`config.mk`:
```
export PLATFORM = asap7
export DESIGN_NAME = mem_wb_stage
export DESIGN_NICKNAME = d
export VERILOG_FILES = /design/src/rtl/mem_wb_stage.sv
export SDC_FILE = /design/constraint.sdc
export NUM_CORES = 1
export LEC_CHECK = 0
export ABC_CLOCK_PERIOD_IN_PS = 320
export BUFFER_PORTS_ARGS = -buffer_cell BUFx2_ASAP7_75t_R
export CORE_MARGIN = 2
export CORE_UTILIZATION = 50
export CORNER = BC
export DETAILED_ROUTE_END_ITERATION = 8
export GPL_TIMING_DRIVEN = 0
export PLACE_DENSITY = 0.82
export SYNTH_ARGS = -nofsm -noshare
export SYNTH_HDL_FRONTEND = slang
export SYNTH_HIERARCHICAL = 1
export SYNTH_MINIMUM_KEEP_SIZE = 0
export SYNTH_SLANG_ARGS = --single-unit
```
`constraint.sdc`:
```
# times in ps, capacitances in fF
create_clock -name clk -period 320 [get_ports clk]
set_input_delay 16 -clock clk [delete_from_list [all_inputs] [get_ports clk]]
set_output_delay 16 -clock clk [all_outputs]
set_load 10 [all_outputs]
```
`src/rtl/mem_wb_stage.sv`:
```
// MEM/WB boundary: load alignment/extension, writeback select, stall/flush control
// and register-file / forwarding outputs. Optional retire counter: MEM_WB_RETIRE_CNT_EN.

module mem_wb_load_align #(
    parameter int XLEN = 32
) (
    input  logic [2:0]      load_type,
    input  logic [1:0]      off,
    input  logic [XLEN-1:0] word,
    output logic [XLEN-1:0] data,
    output logic            misaligned
);
    logic [7:0]  byte_sel;
    logic [15:0] half_sel;

    always_comb begin
        byte_sel = word[7:0];
        case (off)
            2'd1:    byte_sel = word[15:8];
            2'd2:    byte_sel = word[23:16];
            2'd3:    byte_sel = word[31:24];
            default: byte_sel = word[7:0];
        endcase
        // misaligned halfwords still use off[1]; misaligned words ignore off
        half_sel = off[1] ? word[31:16] : word[15:0];

        data       = word;
        misaligned = 1'b0;
        case (load_type)
            3'b000: data = {{(XLEN-8){byte_sel[7]}}, byte_sel};
            3'b100: data = {{(XLEN-8){1'b0}}, byte_sel};
            3'b001: begin
                data       = {{(XLEN-16){half_sel[15]}}, half_sel};
                misaligned = off[0];
            end
            3'b101: begin
                data       = {{(XLEN-16){1'b0}}, half_sel};
                misaligned = off[0];
            end
            default: misaligned = |off;
        endcase
    end
endmodule

module mem_wb_stage #(
    parameter int XLEN       = 32,
    parameter int REG_ADDR_W = 5
) (
    input  logic                  clk,
    input  logic                  rst_n,
    input  logic                  stall,
    input  logic                  flush,
    input  logic                  in_valid,
    input  logic                  RegWrite,
    input  logic                  MemtoReg,
    input  logic [2:0]            LoadType,
    input  logic [XLEN-1:0]       alu_result,
    input  logic [XLEN-1:0]       Mem_out,
    input  logic [REG_ADDR_W-1:0] rd_in,
    output logic                  wb_valid,
    output logic                  wb_we,
    output logic [REG_ADDR_W-1:0] wb_rd,
    output logic [XLEN-1:0]       wb_data,
    output logic                  fwd_en,
    output logic                  misalign_err,
    output logic [31:0]           retire_count
);
    typedef struct packed {
        logic                  valid;
        logic                  we;
        logic                  misalign;
        logic [REG_ADDR_W-1:0] rd;
        logic [XLEN-1:0]       data;
    } wb_entry_t;

    wb_entry_t       wb_q, wb_d;
    logic [XLEN-1:0] load_data;
    logic            load_misaligned;

    mem_wb_load_align #(.XLEN(XLEN)) u_align (
        .load_type  (LoadType),
        .off        (alu_result[1:0]),
        .word       (Mem_out),
        .data       (load_data),
        .misaligned (load_misaligned)
    );

    always_comb begin
        wb_d          = '0;
        wb_d.valid    = in_valid;
        wb_d.we       = in_valid & RegWrite & (rd_in != '0);
        wb_d.misalign = in_valid & MemtoReg & load_misaligned;
        wb_d.rd       = rd_in;
        wb_d.data     = MemtoReg ? load_data : alu_result;
    end

    // flush beats stall: a squashed entry must never linger in WB
    always_ff @(posedge clk or negedge rst_n) begin
        if (!rst_n)       wb_q <= '0;
        else if (flush)   wb_q <= '0;
        else if (!stall)  wb_q <= wb_d;
    end

    assign wb_valid     = wb_q.valid;
    assign wb_we        = wb_q.we;
    assign wb_rd        = wb_q.rd;
    assign wb_data      = wb_q.data;
    assign misalign_err = wb_q.misalign;
    assign fwd_en       = wb_q.we;

`ifdef MEM_WB_RETIRE_CNT_EN
    logic [31:0] retire_q;

    always_ff @(posedge clk or negedge rst_n) begin
        if (!rst_n)                          retire_q <= '0;
        else if (!flush && !stall && in_valid) retire_q <= retire_q + 32'd1;
    end

    assign retire_count = retire_q;
`else
    assign retire_count = 32'd0;
`endif
endmodule

```
==> impl_metrics.csv, run 1 <==
group,metric,value,unit
floorplanning,die_w,13.76,um
pwr,power.density,8457,nW/um2
pwr,totalPowerFinal,548.6,uW
timing,fin_setup_tns,0,ps
synthesis,syn_inst,378,
drt,firstDrtPassIters,5,
global_route,grt.overflow.total,0,
drt,wl,1.408,mm
global_route,grt_pass1_vias,4014,
cts,cts_buffers,5,
critical_path,r2r_cells,3,
cts,htreeDepth,2,
min_path,hp-class,"input pin to flop",
critical_path,required,349,ps
cells_and_area,nets,688,
critical_path,cp_slowest_cell,"AND3x2",
drt,num_vias,4412,
timing,max_freq,5894,MHz
synthesis,ys_warn_count,33,
cells_and_area,area_growth,36.26,%
floorplanning,die_y,13.76,um
critical_path,cp-start-kind,"input pin",
synthesis,synthTopCellsByCount,"76 x INVx1, 51 x BUFx2, 40 x DFFASRHQNx1, 34 x NAND2x1, 34 x OA211x2",
floorplanning,initial_core_util,52.12,%
synthesis,avgSynthCellArea,0.1259,um2
critical_path,crit_cells,10,
critical_path,crit_chain,"BUFx2 > INVx2 > AND2x2 > AND3x2 > BUFx3 > AO221x1 > NAND2x1 > OA211x2 > AOI211x1 > BUFx2",
synthesis,syn-cell-area,47.60,um2
drt,drc,0,
timing,skew,0,ps
run_status,status,"finished clean",
place,place_congestion,0.5626,
critical_path,critPathLaunch,"LoadType[1]",
synthesis,ys_top_cells_by_area,"DFFASRHQNx1 32%, AOI211x1 12%, OA211x2 8.3%",
floorplanning,fp.coreArea,91.34,um2
cells_and_area,post-route-util,71.01,%
place,placement.io_buffers,116,
timing,setup_viol,0,
cts,cts_resized,0,
global_route,track_usage,8.571,%
timing,min_period,169.7,ps
pwr,leakagePower,0.03041,uW
drt,post_drt_wl_per_cell,2.071,um
cells_and_area,num_antenna_cells,0,
timing,hold_violations,0,
cts,cts_root_buffer,"BUFx2",
global_route,grt_max_degree,41,
critical_path,arrival,199,ps
critical_path,cp_max_fo,10,
synthesis,synthFlopType,"DFFASRHQNx1",
min_path,min_path_cells,4,
floorplanning,rows,35,
critical_path,crit_type,"input pin to flop",
critical_path,cp_common_cell,"BUFx2",
timing,relSlewSlack,58.72,%
drt,ant_nets,0,
synthesis,seq_area_frac_synth,31.85,%
critical_path,crit_path_end_kind,"flop",
synthesis,synth_largest_area_cell,"DFFASRHQNx1",
critical_path,critPathTopFamily,"buffers and inverters",
floorplanning,die-area,189.3,um2
floorplanning,design.portCount,152,
drt,drt_iter0_drc,151,
synthesis,yosysMostFrequentCell,"INVx1",
cts,tritoncts,"done",
cells_and_area,drive_gt1_share,52.13,%
job,drv_cap,0,
place,dp_hpwl,1.148,mm
critical_path,cpPeakStageDelay,29,ps
timing,min_period_over_period,53.02,%
cells_and_area,finalInstanceArea,64.87,um2
timing,maxSlewViolCount,0,
critical_path,cp-endpoint,"wb_data[25]",
critical_path,r2r_slack,228,ps
critical_path,r2r-end,"wb_rd[0]",
critical_path,worst_r2r_startpoint,"wb_rd[0]",
timing,rsz0062_at_grt,"no",
global_route,grt_pass1_wl,2.114,mm
cts,cts.path.max_buffers,2,
drt,vias_per_cell,6.488,
cts,clk_latency,40,ps
synthesis,synth_top_area_share,31.85,%
timing,tightest_slew,132.1,ps
cts,clkTransAtPathRegs,29,ps
synthesis,async_flop_share,100.0,%
place,place_area,61.16,um2
cts,clock_sinks,40,
synthesis,ys_ff_latch,40,
pwr,peakVddDrop,3188,uV
synthesis,synth_cell_types,30,
critical_path,critPathBufInv,4,
==> state kept, by name (all words and copies together), names as in the netlist <==
name          count
fwd_en            1
misalign_err      1
wb_data          32
wb_rd             5
wb_valid          1
==> power by group <==
group	switching [uW]	total (uW)	internal [uW]
logic	162	263	101
registers	8.46	151	142
clock network	68.3	135	66.5
total	239	549	310
==> final cells by class <==
type | instances | area (um2)
sequential | 40 | 15.16
clock buffer | 7 | 0.8311
tie | 72 | 3.149
fill | 497 | 26.48
tap | 70 | 2.041
clock inverter | 1 | 0.1021
buffer | 62 | 5.322
inverter | 80 | 3.572
timing repair buffer | 154 | 11.23
multi-input combinational | 194 | 23.46
==> per-stage QoR <==
stage                     std cells  hold WS, ps  setup WS (ps)
after detailed placement        634        27.46          116.6
final                           680        1.082          150.3
after global routing            680      -0.7888          147.5
after floorplan                 448      -0.9035          141.7
after CTS                       665      0.02459          153.5
after global placement          634        27.23          118.6
==> cell families after synthesis <==
group,after synthesis,synth area share (%)
other,2,0.1838
buffers and inverters,142,18.68
and+or+nand+nor,70,13.29
DFF,40,31.85
AOI/OAI and AO/OA,124,35.99
==> layer usage <==
layer | GRT usage (%) | wire length (um) | vias to the layer above
M1 | - | - | 1655
M2 | 16.51 | 425 | 2249
M3 | 16.14 | 640 | 376
M4 | 3.752 | 173 | 128
M5 | 5.979 | 168 | 4
M6 | 0 | 0 | 0
M7 | 0 | 0 | -
==> layout by cell type, fill, tap and decap left out, drive strengths merged <==
cell type	count
INV	81
AND4	2
OR5	1
OA211	34
TIELO	32
AO211	1
BUF	223
AO221	25
AO32	2
OR4	1
AO222	6
DFFASRHQN	40
TIEHI	40
AO21	12
AND2	26
OR2	1
AOI211	32
AND3	2
OA21	12
NAND2	34
NOR2	1
OR3	2
==> worst reg2reg max path: cells and delay by family (launching register included) <==
kind / cells / stage delay [ps]
simple gates: 1 / 15
buf+inv: 1 / 10
flops: 1 / 43
compound gates: 1 / 15
==> how the worst min path moves through the flow <==
stage / slack [ps] / to / startpoint
global route: -0.8 / wb_data[5] / alu_result[5]
CTS: 0.02 / wb_data[23] / alu_result[23]
floorplan: -0.9 / fwd_en / rst_n
finish: 1 / wb_data[5] / alu_result[5]
global placement: 27 / wb_data[26] / flush
detailed placement: 27 / wb_data[25] / flush
==> timing repair <==
item / CTS / global route
hold endpoints to repair: 44 / 15
hold buffers: 23 / 15
setup buffers: 0 / 0
setup endpoints to repair: 0 / 0
(Power assumes the default switching activity.)
==> inputs of run 2 (changes only) <==
--- a/config.mk
+++ b/config.mk
@@ -5,14 +5,14 @@
 export SDC_FILE = /design/constraint.sdc
 export NUM_CORES = 1
 export LEC_CHECK = 0
-export ABC_CLOCK_PERIOD_IN_PS = 320
+export ABC_CLOCK_PERIOD_IN_PS = 140
 export BUFFER_PORTS_ARGS = -buffer_cell BUFx2_ASAP7_75t_R
 export CORE_MARGIN = 2
-export CORE_UTILIZATION = 50
+export CORE_UTILIZATION = 46
 export CORNER = BC
 export DETAILED_ROUTE_END_ITERATION = 8
 export GPL_TIMING_DRIVEN = 0
-export PLACE_DENSITY = 0.82
+export PLACE_DENSITY = 0.8
 export SYNTH_ARGS = -nofsm -noshare
 export SYNTH_HDL_FRONTEND = slang
 export SYNTH_HIERARCHICAL = 1
==> constraint.sdc (replaced) <==
# times in ps, capacitances in fF
create_clock -name clk -period 140 [get_ports clk]
set_input_delay 7 -clock clk [delete_from_list [all_inputs] [get_ports clk]]
set_output_delay 7 -clock clk [all_outputs]
set_load 10 [all_outputs]
==> run 2 against run 1 <==
Compared with the run above: largest power group unchanged; die area increased by 6.1%; the run now ends with hold timing unresolved; global-route usage decreased by 0.091 points; clock skew unchanged.
==> impl_metrics.csv, run 2 (synthesized netlist as in run 1, its figures left out) <==
group,metric,value,unit
critical_path,r2r_slack,42,ps
critical_path,cp_max_fo,9,
timing,fin_setup_tns,0,ps
floorplanning,initial_core_util,47.19,%
cts,tritoncts,"done",
drt,drc,0,
cells_and_area,layout_commonest_cell,"BUFx2",
pwr,peakVddDrop,7004,uV
timing,holdWs,-1.886,ps
floorplanning,design.portCount,152,
floorplanning,die-area,200.8,um2
global_route,grt_max_degree,41,
timing,hold_violations,19,
timing,min_period,139.2,ps
floorplanning,die_y,14.17,um
global_route,track_usage,8.480,%
cells_and_area,final_cell_mix,"218 x BUFx2, 75 x INVx1, 40 x DFFASRHQNx1, 40 x TIEHIx1",
timing,rsz0062_at_grt,"yes",
timing,setup_viol,0,
drt,route.m4.wl,223,um
cts,cts_buffers,5,
drt,post_drt_wl_per_cell,2.054,um
drt,vias_per_cell,6.244,
timing,relSlewSlack,59.00,%
pwr,leakagePower,0.03217,uW
cells_and_area,area_growth,40.73,%
critical_path,cp-start-kind,"input pin",
floorplanning,die_w,14.17,um
run_status,status,"finished, violations left",
floorplanning,fp.coreArea,100.9,um2
drt,firstDrtPassIters,4,
timing,maxSlewViolCount,0,
cts,cts.path.max_buffers,2,
run_status,violations,"hold timing",
drt,ant_nets,0,
drt,num_vias,4402,
critical_path,crit_chain,"BUFx3 > AND2x4 > AO21x1 > OA21x2 > BUFx6f > AO221x2 > NAND2x1 > OA211x2 > AOI211x1",
drt,wl_m2,460,um
critical_path,required,166,ps
drt,drt_iter0_drc,133,
place,dp_hpwl,1.172,mm
cells_and_area,nets,709,
timing,skew,0,ps
timing,min_period_over_period,99.40,%
timing,tightest_slew,131.2,ps
cts,clk_latency,41,ps
cells_and_area,multiInputGateArea,23.72,um2
place,place_congestion,0.5413,
cells_and_area,layout.cells.non_filler,705,
drt,routed.top_layer,"M5",
global_route,grt.overflow.total,0,
min_path,hp-class,"input pin to async pin",
critical_path,crit_path_end_kind,"flop",
cells_and_area,seqCellArea,15.16,um2
cells_and_area,num_antenna_cells,0,
drt,wl_m3,649,um
job,drv_cap,0,
floorplanning,rows,37,
place,dpl.cell_count,638,
critical_path,crit_type,"input pin to flop",
timing,max_freq,7186,MHz
cells_and_area,post-route-util,66.41,%
critical_path,cp_slowest_cell,"OA211x2",
cells_and_area,fillers,557,
critical_path,arrival,165,ps
pwr,power.density,19040,nW/um2
cells_and_area,drive_gt1_share,53.88,%
cts,clock_sinks,40,
critical_path,cpPeakStageDelay,26,ps
cells_and_area,largest_reg_flops,32,
cts,htreeDepth,2,
drt,wl,1.448,mm
global_route,grt_pass1_wl,2.176,mm
cts,clkTransAtPathRegs,30,ps
cts,cts_root_buffer,"BUFx2",
global_route,grt_pass1_vias,4148,
place,placement.io_buffers,116,
==> run 2: cell types whose count changed in the layout (fill, tap and decap cells not counted), sizes merged <==
cell,before,now
OA21,12,13
BUF,223,243
==> run 2: timing repair <==
item | in CTS | in global routing
resized for setup | 5 | 5
endpoints found under the hold margin | 80 | 3
setup endpoints to repair | 11 | 17
hold buffers | 48 | 3
setup buffers | 0 | 7
cloned | 2 | 0
==> run 2: final cells by class <==
cell class,instances,share of cell area [%]
multi-input combinational,195,35.41
sequential,40,22.63
timing repair buffer,175,19.46
buffer,61,7.813
inverter,80,5.375
tie,72,4.701
tap,74,3.221
clock buffer,7,1.240
clock inverter,1,0.1523
==> run 2: worst max-delay path, delay by kind of cell <==
family	cells	cell delay, ps
AOI/OAI and AO/OA	5	98
buffers and inverters	2	33
and+or+nand+nor	2	23
==> run 2: per-stage QoR <==
step / instance area (um2) / power, uW / setup WS, ps
after floorplan: 50.99 / 802.3 / -23.20
after CTS: 66.08 / 1265 / 0.7373
after global routing: 67.00 / 1317 / -1.685
after detailed placement: 61.60 / 932.6 / -50.54
final: 67.00 / 1275 / 0.8422
after global placement: 61.60 / 928.2 / -47.17
==> run 2: path summary, 6_finish.rpt <==
kind,start,to,cells past startpoint
min,rst_n,wb_data[22],2
min in group clk,stall,wb_data[25],3
max in group asynchronous,rst_n,wb_data[13],2
max reg2reg,fwd_en,fwd_en,3
max,alu_result[0],wb_data[18],9
min reg2reg,wb_data[10],wb_data[10],1
==> run 2: metal layers <==
layer | GRT usage (%) | up-vias
M1 | - | 1699
M2 | 17.87 | 2216
M3 | 15.84 | 397
M4 | 4.148 | 90
M5 | 3.922 | 0
M6 | 0 | 0
M7 | 0 | -
==> run 2: report_power, final <==
part	internal [uW]	total [uW]	switching, uW	leakage, uW
Clock	152	305	153	0.000756
Combinational	248	627	378	0.0271
Sequential	325	344	19.3	0.00432
